==> src/rtl/tinytpu_mm_serial.sv <==
// tinytpu_mm_serial: serial-load N x N matrix-multiply core (Z = X*Y or Z += X*Y).
// Operands arrive LANES bits per beat, row-major, LSB lanes first; the result
// leaves the same way with tx_ready marking each valid beat.
// Optional build macro: TINYTPU_SIGNED_EN selects two's-complement operands
// (sign-extended products); when undefined, operands are unsigned.
module tinytpu_mm_serial #(
    parameter int D_W   = 8,
    parameter int N     = 2,
    parameter int LANES = 1,
    parameter int ACC_W = 20
) (
    input  logic             clk,
    input  logic             rst,
    input  logic [LANES-1:0] data_in_x,
    input  logic [LANES-1:0] data_in_y,
    input  logic             load_en,
    input  logic             init,
    output logic [LANES-1:0] data_out_z,
    output logic             tx_ready,
    output logic             busy
);

    localparam int BPE   = D_W / LANES;
    localparam int L     = N * N * BPE;
    localparam int S     = N * N * ACC_W / LANES;
    localparam int LD_W  = $clog2(L);
    localparam int SH_W  = $clog2(S);
    localparam int IX_W  = $clog2(N);
    localparam int XW    = N * N * D_W;
    localparam int AW    = N * N * ACC_W;
    localparam int XI_W  = $clog2(XW);
    localparam int AI_W  = $clog2(AW);

    typedef enum logic [1:0] {
        ST_IDLE    = 2'd0,
        ST_LOAD    = 2'd1,
        ST_COMPUTE = 2'd2,
        ST_SHIFT   = 2'd3
    } state_t;

    state_t            state_q, state_d;
    logic [LD_W-1:0]   load_cnt_q, load_cnt_d;
    logic [SH_W-1:0]   shift_cnt_q, shift_cnt_d;
    logic [IX_W-1:0]   i_q, i_d, j_q, j_d, k_q, k_d;
    // Operand and accumulator files are flat row-major vectors, element 0 in
    // the low bits, so a serial beat index maps directly to a bit offset.
    logic [XW-1:0]     x_q, x_d, y_q, y_d;
    logic [AW-1:0]     acc_q, acc_d;
    logic [LANES-1:0]  data_out_z_q, data_out_z_d;
    logic              tx_ready_q, tx_ready_d;
    logic              busy_q, busy_d;

    logic [XI_W-1:0]   ld_base_s, x_base_s, y_base_s;
    logic [AI_W-1:0]   acc_base_s, z_base_s;
    logic [D_W-1:0]    x_el_s, y_el_s;
    logic [2*D_W-1:0]  prod_s;
    logic [ACC_W-1:0]  prod_ext_s;

    // MAC datapath: operand selection for the current (i, j, k) and product extension.
    always_comb begin
        ld_base_s  = XI_W'(int'(load_cnt_q) * LANES);
        x_base_s   = XI_W'((int'(i_q) * N + int'(k_q)) * D_W);
        y_base_s   = XI_W'((int'(k_q) * N + int'(j_q)) * D_W);
        acc_base_s = AI_W'((int'(i_q) * N + int'(j_q)) * ACC_W);
        x_el_s     = x_q[x_base_s +: D_W];
        y_el_s     = y_q[y_base_s +: D_W];
`ifdef TINYTPU_SIGNED_EN
        prod_s     = $signed(x_el_s) * $signed(y_el_s);
        prod_ext_s = ACC_W'($signed(prod_s));
`else
        prod_s     = x_el_s * y_el_s;
        prod_ext_s = ACC_W'(prod_s);
`endif
    end

    // Next-state, counters, register files and registered-output values.
    always_comb begin
        state_d     = state_q;
        load_cnt_d  = load_cnt_q;
        shift_cnt_d = shift_cnt_q;
        i_d         = i_q;
        j_d         = j_q;
        k_d         = k_q;
        x_d         = x_q;
        y_d         = y_q;
        acc_d       = acc_q;
        case (state_q)
            ST_IDLE: begin
                if (init) begin
                    acc_d = '0;
                end else begin
                    acc_d = acc_q;
                end
                // Beat 0 is captured in IDLE itself; load_cnt_q is 0 here.
                if (load_en) begin
                    x_d[ld_base_s +: LANES] = data_in_x;
                    y_d[ld_base_s +: LANES] = data_in_y;
                    load_cnt_d              = LD_W'(1);
                    state_d                 = ST_LOAD;
                end else begin
                    state_d = ST_IDLE;
                end
            end
            ST_LOAD: begin
                if (load_en) begin
                    x_d[ld_base_s +: LANES] = data_in_x;
                    y_d[ld_base_s +: LANES] = data_in_y;
                    if (load_cnt_q == LD_W'(L - 1)) begin
                        load_cnt_d = '0;
                        i_d        = '0;
                        j_d        = '0;
                        k_d        = '0;
                        state_d    = ST_COMPUTE;
                    end else begin
                        load_cnt_d = load_cnt_q + LD_W'(1);
                    end
                end else begin
                    load_cnt_d = load_cnt_q;
                end
            end
            ST_COMPUTE: begin
                acc_d[acc_base_s +: ACC_W] = acc_q[acc_base_s +: ACC_W] + prod_ext_s;
                if (k_q == IX_W'(N - 1)) begin
                    k_d = '0;
                    if (j_q == IX_W'(N - 1)) begin
                        j_d = '0;
                        if (i_q == IX_W'(N - 1)) begin
                            i_d         = '0;
                            shift_cnt_d = '0;
                            state_d     = ST_SHIFT;
                        end else begin
                            i_d = i_q + IX_W'(1);
                        end
                    end else begin
                        j_d = j_q + IX_W'(1);
                    end
                end else begin
                    k_d = k_q + IX_W'(1);
                end
            end
            ST_SHIFT: begin
                if (shift_cnt_q == SH_W'(S - 1)) begin
                    shift_cnt_d = '0;
                    state_d     = ST_IDLE;
                end else begin
                    shift_cnt_d = shift_cnt_q + SH_W'(1);
                end
            end
            default: begin
                state_d = ST_IDLE;
            end
        endcase

        // Outputs are registered, so they are derived from the next state; the
        // first shift beat uses acc_d so it already includes the final MAC.
        z_base_s   = AI_W'(int'(shift_cnt_d) * LANES);
        tx_ready_d = (state_d == ST_SHIFT);
        busy_d     = (state_d == ST_COMPUTE) || (state_d == ST_SHIFT);
        if (state_d == ST_SHIFT) begin
            data_out_z_d = acc_d[z_base_s +: LANES];
        end else begin
            data_out_z_d = '0;
        end
    end

    // State, file and output registers with synchronous reset.
    always_ff @(posedge clk) begin
        if (rst) begin
            state_q      <= ST_IDLE;
            load_cnt_q   <= '0;
            shift_cnt_q  <= '0;
            i_q          <= '0;
            j_q          <= '0;
            k_q          <= '0;
            x_q          <= '0;
            y_q          <= '0;
            acc_q        <= '0;
            data_out_z_q <= '0;
            tx_ready_q   <= 1'b0;
            busy_q       <= 1'b0;
        end else begin
            state_q      <= state_d;
            load_cnt_q   <= load_cnt_d;
            shift_cnt_q  <= shift_cnt_d;
            i_q          <= i_d;
            j_q          <= j_d;
            k_q          <= k_d;
            x_q          <= x_d;
            y_q          <= y_d;
            acc_q        <= acc_d;
            data_out_z_q <= data_out_z_d;
            tx_ready_q   <= tx_ready_d;
            busy_q       <= busy_d;
        end
    end

    assign data_out_z = data_out_z_q;
    assign tx_ready   = tx_ready_q;
    assign busy       = busy_q;

endmodule

==> config.mk <==
export PLATFORM = ihp-sg13g2
export DESIGN_NAME = tinytpu_mm_serial
export DESIGN_NICKNAME = d
export VERILOG_FILES = /design/src/rtl/tinytpu_mm_serial.sv
export SDC_FILE = /design/constraint.sdc
export NUM_CORES = 1
export LEC_CHECK = 0
export BUFFER_PORTS_ARGS = -buffer_cell sg13g2_buf_2
export CAP_MARGIN = 10
export CORE_MARGIN = 22
export CORE_UTILIZATION = 65
export CTS_BUF_LIST = sg13g2_buf_4
export DETAILED_ROUTE_END_ITERATION = 7
export PLACE_DENSITY = 0.83
export SETUP_SLACK_MARGIN = 0.05
export SYNTH_ARGS = -nofsm -noshare
export SYNTH_HDL_FRONTEND = slang
export SYNTH_SLANG_ARGS = --single-unit
export TNS_END_PERCENT = 1
==> constraint.sdc <==
create_clock -name clk -period 5.5 [get_ports clk]
set_input_delay 0.275 -clock clk [delete_from_list [all_inputs] [get_ports clk]]
set_output_delay 0.275 -clock clk [all_outputs]
set_load 0.005 [all_outputs]
Word-level counts from Yosys, hierarchy flattened
Index checks and enable logic that the tools add are counted.
W data, S select, Z words.
{"block": "op_classes", "addsub": 10, "n_mul": 2, "div": 0, "magnitude_cmp": 2, "n_eq_ne": 12, "n_shift": 6, "n_mux": 35, "bitwise": 1, "n_reduce_logical": 12}
{"cell": "$pmux W80 S2", "n": 1}
{"cell": "$bwmux W80", "n": 1}
{"cell": "$mux W80", "n": 1}
{"cell": "$shift A20 B9 Y80 const A", "n": 1}
{"cell": "$shiftx A20 B9 Y80", "n": 1}
{"cell": "$shiftx A80 B8 Y1", "n": 1}
{"cell": "$shiftx A80 B8 Y20", "n": 1}
{"cell": "$bwmux W32", "n": 2}
{"cell": "$shiftx A32 B6 Y8", "n": 2}
{"cell": "$mux W7", "n": 4}
{"cell": "$add A20 B16 Y20", "n": 1}
{"cell": "$mul A8 B8 Y16", "n": 1}
{"cell": "$mux W5", "n": 3}
{"cell": "$pmux W7 S2", "n": 1}
{"cell": "$mux W2", "n": 6}
{"cell": "$mux W1", "n": 10}
{"cell": "$ne A2 B2 Y1 const B", "n": 5}
{"cell": "$pmux W5 S2", "n": 1}
{"cell": "$neg A7 Y9", "n": 1}
{"cell": "$eq A2 B2 Y1 const B", "n": 4}
{"cell": "$pmux W2 S4", "n": 1}
{"cell": "$add A7 B1 Y7 const B", "n": 1}
{"cell": "$eq A7 B7 Y1 const B", "n": 1}
{"cell": "$lt A5 B6 Y1 const B", "n": 1}
{"cell": "other kinds (20)", "n": 28}
{"block": "word_totals", "reg_bits": 164, "latchBits": 0, "mem_bits_rw": 0, "mem_bits_ro": 0, "inputBits": 6, "out_inout_bits": 3, "elab_cells": 92, "memories": 0}

Logic depth before layout (Yosys ltp)
Gate-level depths: netlist of run 1.
{"block": "depth", "word_depth": 8, "ltp_mapped": 31, "depth_no_buf": 22}

Worst setup path after synthesis of run 1
No wires, ideal clock.
{"block": "synth_timing", "path_type": "reg-to-reg", "from": "register k_q", "to": "register data_out_z_q, in the netlist data_out_z", "setup_time_ps": 117, "arrival_ps": 3534, "required_ps": 5383, "slack_ps": 1849, "stages_incl_launch_ff": 31, "n_path_buf": 8, "synth_period_minus_slack_ps": 3651, "cell_sequence": "dfrbpq_1 -> buf_8 -> mux4_1 -> buf_2 -> buf_4 -> buf_4 -> nand2_1 -> xnor2_1 -> mux2_1 -> buf_4 -> and2_1 -> buf_1 -> nor3_1 -> a221oi_1 -> nand4_1 -> o21ai_1 -> or2_1 -> buf_2 -> inv_1 -> o21ai_1 -> and2_1 -> buf_8 -> a221oi_1 -> a221oi_1 -> xnor2_1 -> nand2_2 -> a22oi_1 -> nand2_1 -> a21o_1 -> a221oi_1 -> a21o_1"}
{"block": "synth_between", "elab_chain_len": 8, "word_cells_on_any_way": 17, "cone_classes": "add/sub: 3; mul: 1; eq/ne: 1; shift: 4; mux: 6; bitwise: 1; reduce/logical: 1"}
{"element": "from (decl)", "line_no": "44", "text": "logic [IX_W-1:0] i_q, i_d, j_q, j_d, k_q, k_d;"}
{"element": "from (signal assigned)", "line_no": "187", "text": "k_q <= k_d;"}
{"element": "$add A2 B1 Y2 (on tied branches)", "line_no": "62, 63"}
{"element": "$shiftx A32 B6 Y8 (on tied branches)", "line_no": "65, 66"}
{"element": "$mul A8 B8 Y16", "line_no": "71", "text": "prod_s = x_el_s * y_el_s;"}
{"element": "$add A20 B16 Y20", "line_no": "122", "text": "acc_d[acc_base_s +: ACC_W] = acc_q[acc_base_s +: ACC_W] + prod_ext_s;"}
{"element": "$shiftx A20 B9 Y80", "line_no": "122"}
{"element": "$bwmux W80", "line_no": "122"}
{"element": "$pmux W80 S2", "line_no": "87", "text": "case (state_q)"}
{"element": "$shiftx A80 B8 Y1", "line_no": "160", "text": "data_out_z_d = acc_d[z_base_s +: LANES];"}
{"element": "to (signal assigned)", "line_no": "191", "text": "data_out_z_q <= data_out_z_d;"}
{"element": "to (decl)", "line_no": "49", "text": "logic [LANES-1:0] data_out_z_q, data_out_z_d;"}
Parallel ways exist; a longest one is shown, timed or not.
A chain may end at the register's enable or synchronous reset.

Final worst setup path of run 1
Ends and elaborated chain as after synthesis.

==> impl_results.md, run 1 <==
* Status: finished, violations left
* Failing checks: fanout limit
* Fillers at 1,887
* Gr busiest metal: Metal2
* Clock buffer depth at 3
* Max Fclk at 204 MHz
* Sequential Power Share at 69.3%
* Critical path class: reg -> reg
* WP data arrival at 5.19 ns
* Root Buffer: buf_4
* Die area at 56,500 µm²
* Htree depth at 5
* Slew Viols, Final at 0
* Most frequent cells in the layout: nand2_1, nor2_1, tiehi, dfrbpq_1, o21ai_1
* Routed len/inst at 26.2 µm
* R2r endpoint: data_out_z
* CTS Buf Count at 49
* Worst-Margin Slew at 0.574 ns
* Post-route DRC at 0
* Synth area leaders: dfrbpq_1, nand2_1, mux4_1, xnor2_1, o21ai_1
* Yosys reg bits at 163
* Fraction of synthesized area in multiplexers at 8.27%
* Max cap viols at 0
* Hold path depth at 3
* TAP cells at 0
* GPL Wtd Cong at 0.522
* Die H at 238 µm
* XOR/XNOR Fraction of Synth Area at 8.62%
* Metal3 usage at 17.9%
* Most common cell after layout, fill and taps aside: nand2_1
* Hold Path Class: in -> reg
* Internal power at 1.95 mW
* Setup TNS at 0 ns
* Dpl hpwl at 38,900 µm
* CP endpoint kind: register
* Drt pass-1 iters at 5
* DIE WIDTH at 238 µm
* Input/output buffers at 8
* Area leader, netlist: dfrbpq_1
* Post-synthesis simple-gate area fraction at 23.6%
* Yosys warnings at 1
* Clock latency on the worst-skew pair at 0.40 ns
* Power per standard cell area at 91.3 nW/µm²
* Final net count at 1,897
* Worst r2r src: k_q
* Vias in the first global route at 12,100
* Ys flop type: dfrbpq_1
* Cells after Synth at 1,738
* Share of cells above drive strength 1 at 3.70%
* Critical-path maximum fanout at 8
* Critical Path Most Common Cell: xnor2_1
* Syn_area_per_cell at 14.0 µm²
* Dpl ws at 0.572 ns
* R2r worst-path depth at 25
* Hold endpoint: x_q[18]
* Max IR drop VDD at 2.22 mV
* Vias post-DR at 12,800
* Core area at 37,300 µm²
* Antenna cells at 0
* Critical path required time at 5.79 ns
* Grt ovf at 0
* Max-fanout violation count at 1
* IO Pins at 9
* Clock Sink Count at 163
* Leak at 843 nW
* Slowest Stage Delay on Critical Path at 0.36 ns
* GRT Resource Usage Total at 11.4%
* Sw Share at 15.9%
* Setup slack, reg-to-reg at 0.60 ns
* Layout area overhead at 3.95%
* Combinational Power Share at 3.2%
* TritonCTS clock tree: done
* Final setup viols at 0
* Clock share of power at 27.5%
* First-pass GRT wire length at 78,600 µm
* Largest net degree at the start of global routing at 17
* Vias/cell at 6.75
* WL final at 49,600 µm
* Hold path start: data_in_x
* FP Rows at 51
* Unrepaired setup endpoints after global routing: no
* Yosys top cell area share at 32.7%
* Clock-pin slew on the worst setup and hold paths at 0.04 ns
* Post-route ant nets at 0
* Seq/Total Area, Yosys at 32.7%
* Setup ws final at 0.598 ns
* Post-synthesis compound-gate area fraction at 17.9%
* Period Utilization, post-route at 89.1%
* CP startpoint kind: register
* Hold Vio Cnt, Final at 0
* First DRT Iteration DRCs at 933
* Max-slew headroom at 77.1%
* CP max-delay cell: dfrbpq_1
* Final Critical Period at 4.90 ns
* Metal4 Use GR at 0.329%
* Sw Pwr at 0.369 mW
* GR Util Metal2 at 28.6%
* Initial antenna violation count at 0
* Largest family of logic cells by synthesized area: simple AND/OR/NAND/NOR gates
* Setup bufs post-CTS at 0
* Final Skew at 0.0142 ns
* Netlist cell types at 34
* Cell area after synthesis at 24,400 µm²
* Initial core utilization at 65.5%
[state kept, by name, indices dropped and copies added, names as in the netlist]
signal	count
i_q	1
k_q	1
load_cnt_q	5
shift_cnt_q	7
j_q	1
data_out_z	1
y_q	32
tx_ready	1
state_q	2
x_q	32
acc_q	80
[metal layers]
metal	part of all wire [%]	wire (µm)
Metal2	48	24000
Metal3	44	21800
Metal4	7.2	3590
Metal5	0.51	252
[worst max path at each step]
stage               depth (start not counted)          to  start
finish                                     25  data_out_z    k_q
global placement                           24  data_out_z    j_q
floorplan                                  30  data_out_z    k_q
CTS                                        26  data_out_z    j_q
detailed placement                         26  data_out_z    j_q
global route                               26  data_out_z    j_q
[cell families (layout without fill, tap and decap cells)]
family	count (synthesis)	in the layout
AND/OR/NAND/NOR	692	692
flip-flops	163	163
buffers and inverters	235	227
multiplexers	65	65
XOR/XNOR	145	145
AO/OA/AOI/OAI	437	437
other	1	163
[Yosys cell counts (all sizes together), types with 23 or more instances]
master	n
mux2	23
a22oi	64
nand2	234
nand4	24
dfrbpq	163
nand3	62
and2	63
inv	36
a21oi	155
buf	199
xor2	35
mux4	42
or2	23
nor2	163
nor3	35
o21ai	156
nand2b	33
a21o	37
a221oi	25
xnor2	110
[power groups by stage]
stage	sequential, mW	combinational, mW	clock [mW]
final	1.60	0.0750	0.636
after global routing	1.60	0.0826	0.682
after detailed placement	1.62	0.0702	0
after floorplan	1.62	0.0543	0
after global placement	1.62	0.0694	0
after CTS	1.60	0.0709	0.631
[critical path: cells and delay by family (launching register included)]
kind,cells,cell delay [ns]
AOI/OAI and AO/OA,10,1.60
xor gates and xnor gates,5,1.23
and+or+nand+nor,6,0.71
buffers and inverters,3,0.62
DFF,1,0.36
muxes,1,0.27
[per-stage QoR]
stage	hold slack, ns	util (%)	cells	instance area [µm²]	total power [mW]
after floorplan	0.277	-	1900	25600	1.68
after global routing	0.0646	68.0	1892	25400	2.37
after detailed placement	0.292	66.0	1839	24600	1.69
final	0.0910	68.0	1892	25400	2.32
after CTS	0.0624	68.0	1892	25400	2.31
after global placement	0.290	66.0	1839	24600	1.69
[area by class of cell]
class	instances	area [µm²]	area share [%]
clock buffers	49	711	2.80
inverters	36	196	0.772
multi-input cells	1339	14200	56.1
tie cells	163	1180	4.66
repair buffers	139	1030	4.08
clock inverters	3	16.3	0.0644
flip-flops and latches	163	7990	31.5
[repair_timing]
item	4_1_cts	5_1_grt
hold buffers	1	0
endpoints found under the setup margin	0	1
hold endpoints to repair	1	0
resized for setup	0	1
Power figures use the tool's default switching activity.
==> inputs of run 2 (changes only) <==
- CAP_MARGIN: 10 -> 20
- CORE_MARGIN: 22 -> 20
==> impl_results.md, run 2 (synthesis gave the netlist of run 1 again) <==
* Critical-path maximum fanout at 8 (unchanged)
* DIE WIDTH at 234 µm (-1.7%)
* FF+latch area at 7990 µm² (about the same)
* Drt pass-1 iters at 8 (+3)
* Setup TNS at 0 ns (unchanged)
* Clock Sink Count at 163 (unchanged)
* Final Critical Period at 4.94 ns (+0.0351 ns)
* WP data arrival at 5.22 ns (+0.03 ns)
* Status: finished, violations left
* Die H at 234 µm (-1.7%)
* TritonCTS clock tree: done
* Setup bufs post-CTS at 0 (unchanged)
* Largest reg by FF count: acc_q
* Worst-Margin Slew at 0.552 ns (-0.0220 ns)
* Unrepaired setup endpoints after global routing: no
* Slew Viols, Final at 0 (unchanged)
* Fillers at 1,821 (-3.5%)
* Max cap viols at 0 (unchanged)
* Post-CTS sizing at 0 (unchanged)
* Share of cells above drive strength 1 at 3.76% (+0.057 points)
* CP startpoint kind: register
* GPL Wtd Cong at 0.486 (-6.9%)
* Most frequent cells in the layout: nand2_1, nor2_1, dfrbpq_1, tiehi, o21ai_1
* Die area at 54,700 µm² (-3.3%)
* Post-route cell area at 25,400 µm² (about the same)
* CP max-delay cell: dfrbpq_1
* CTS Buf Count at 49 (unchanged)
* Multi-input logic area at 14,200 µm² (unchanged)
* Failing checks: fanout limit
* Hold path depth at 2 (-1)
* Initial core utilization at 66.8% (+1.3 points)
* Final Skew at 0.0183 ns (+0.00408 ns)
* Slowest Stage Delay on Critical Path at 0.34 ns (-0.02 ns)
* CP endpoint kind: register
* Hold Slack at 0.0577 ns (-0.0333 ns)
* Vias post-DR at 12,700 (-0.76%)
* Vias/cell at 6.70 (-0.65%)
* Placed Instance Area at 24,600 µm² (about the same)
* Clock latency on the worst-skew pair at 0.40 ns (about the same)
* First-pass GRT wire length at 79,100 µm (+0.61%)
* Post-route DRC at 0 (unchanged)
* R2r worst-path depth at 25 (unchanged)
* First DRT Iteration DRCs at 835 (-11%)
* Critical Path Most Common Cell: xnor2_1
* Clock buffer depth at 3 (unchanged)
* Max Fclk at 203 MHz (-0.71%)
* Clock-pin slew on the worst setup and hold paths at 0.05 ns (about the same)
* Hold Buf Count CTS at 0 (-1)
* Grt ovf at 0 (unchanged)
* Input/output buffers at 8 (unchanged)
* Hold Path Class: in -> reg
* Regs by FF count: acc_q: 80 flops, x_q: 32 flops, y_q: 32 flops
* Max-slew headroom at 78.0% (+0.88 points)
* Power per standard cell area at 91.2 nW/µm² (about the same)
* Core area at 36,600 µm² (-2.0%)
* Hold Vio Cnt, Final at 0 (unchanged)
* Leak at 796 nW (-5.6%)
* Final setup viols at 0 (unchanged)
* Initial antenna violation count at 0 (unchanged)
* Root Buffer: buf_4
* WP buf/inv at 3 (unchanged)
* Max-fanout violation count at 1 (unchanged)
* Max reg flops at 80 (unchanged)
* Critical path class: reg -> reg
* Critical path required time at 5.78 ns (about the same)
* Max IR drop VDD at 2.00 mV (-9.9%)
* Largest net degree at the start of global routing at 17 (unchanged)
* WL final at 49,600 µm (about the same)
* Post-route ant nets at 0 (unchanged)
* Dpl hpwl at 39,200 µm (+0.81%)
* IO Pins at 9 (unchanged)
* Most common cell after layout, fill and taps aside: nand2_1
* Antenna cells at 0 (unchanged)
* Cell depth of the worst setup path at 25 (unchanged)
* CP delay by family, top: compound AO/OA/AOI/OAI gates
* Routed len/inst at 26.3 µm (+0.19%)
* Htree depth at 5 (unchanged)
* Layout area overhead at 3.87% (about the same)
* TAP cells at 0 (unchanged)
* Final net count at 1,895 (-0.11%)
* Period Utilization, post-route at 89.8% (+0.64 points)
* Vias in the first global route at 12,100 (+0.26%)
* FP Rows at 50 (-2.0%)
* GRT Resource Usage Total at 12.0% (+0.57 points)
[run 2: cell types whose count changed in the layout (fill, tap and decap cells not counted)]
cell and delta:
buf_2 +2, dfrbpq_1 +1, dlygate4sd3_1 -1, dfrbpq_2 -1
buf_1 -3
[run 2: where the power goes]
group / internal, mW / switching [mW] / total, mW
registers: 1.60 / 0.00173 / 1.60
logic: 0.0150 / 0.0597 / 0.0749
clock network: 0.327 / 0.306 / 0.634
[run 2: metal layers]
layer | wire [µm] | vias up | global-route usage (%)
Metal4 | 3480 | 16 | 0.497
Metal1 | - | 6258 | -
Metal5 | 152 | - | 0
Metal2 | 24200 | 5817 | 29.9
Metal3 | 21800 | 580 | 18.7
[run 2: layout make-up]
class | instances | share of cell area, %
Timing Repair Buffer | 137 | 4.00
Clock buffer | 49 | 2.81
Tie cell | 163 | 4.67
Multi-Input combinational cell | 1339 | 56.2
Inverter | 36 | 0.773
Sequential cell | 163 | 31.5
Clock inverter | 3 | 0.0644
[run 2: worst paths after layout]
check                           startpoint             end  slack, ns
worst max-delay path                   k_q      data_out_z       0.56
worst min-delay path                   rst  shift_cnt_q[1]       0.06
worst max register to register         k_q      data_out_z       0.56
worst min register to register      x_q[1]          x_q[1]       0.30
[run 2: through the flow]
step                      util, %  setup WS (ns)  power (mW)  instances
after global placement       67.3          0.866        1.69       1838
final                        69.3          0.563        2.31       1890
after CTS                    69.3          0.653        2.31       1890
after global routing         69.3          0.169        2.37       1890
after floorplan                 -           1.85        1.68       1900
after detailed placement     67.3          0.678        1.69       1838
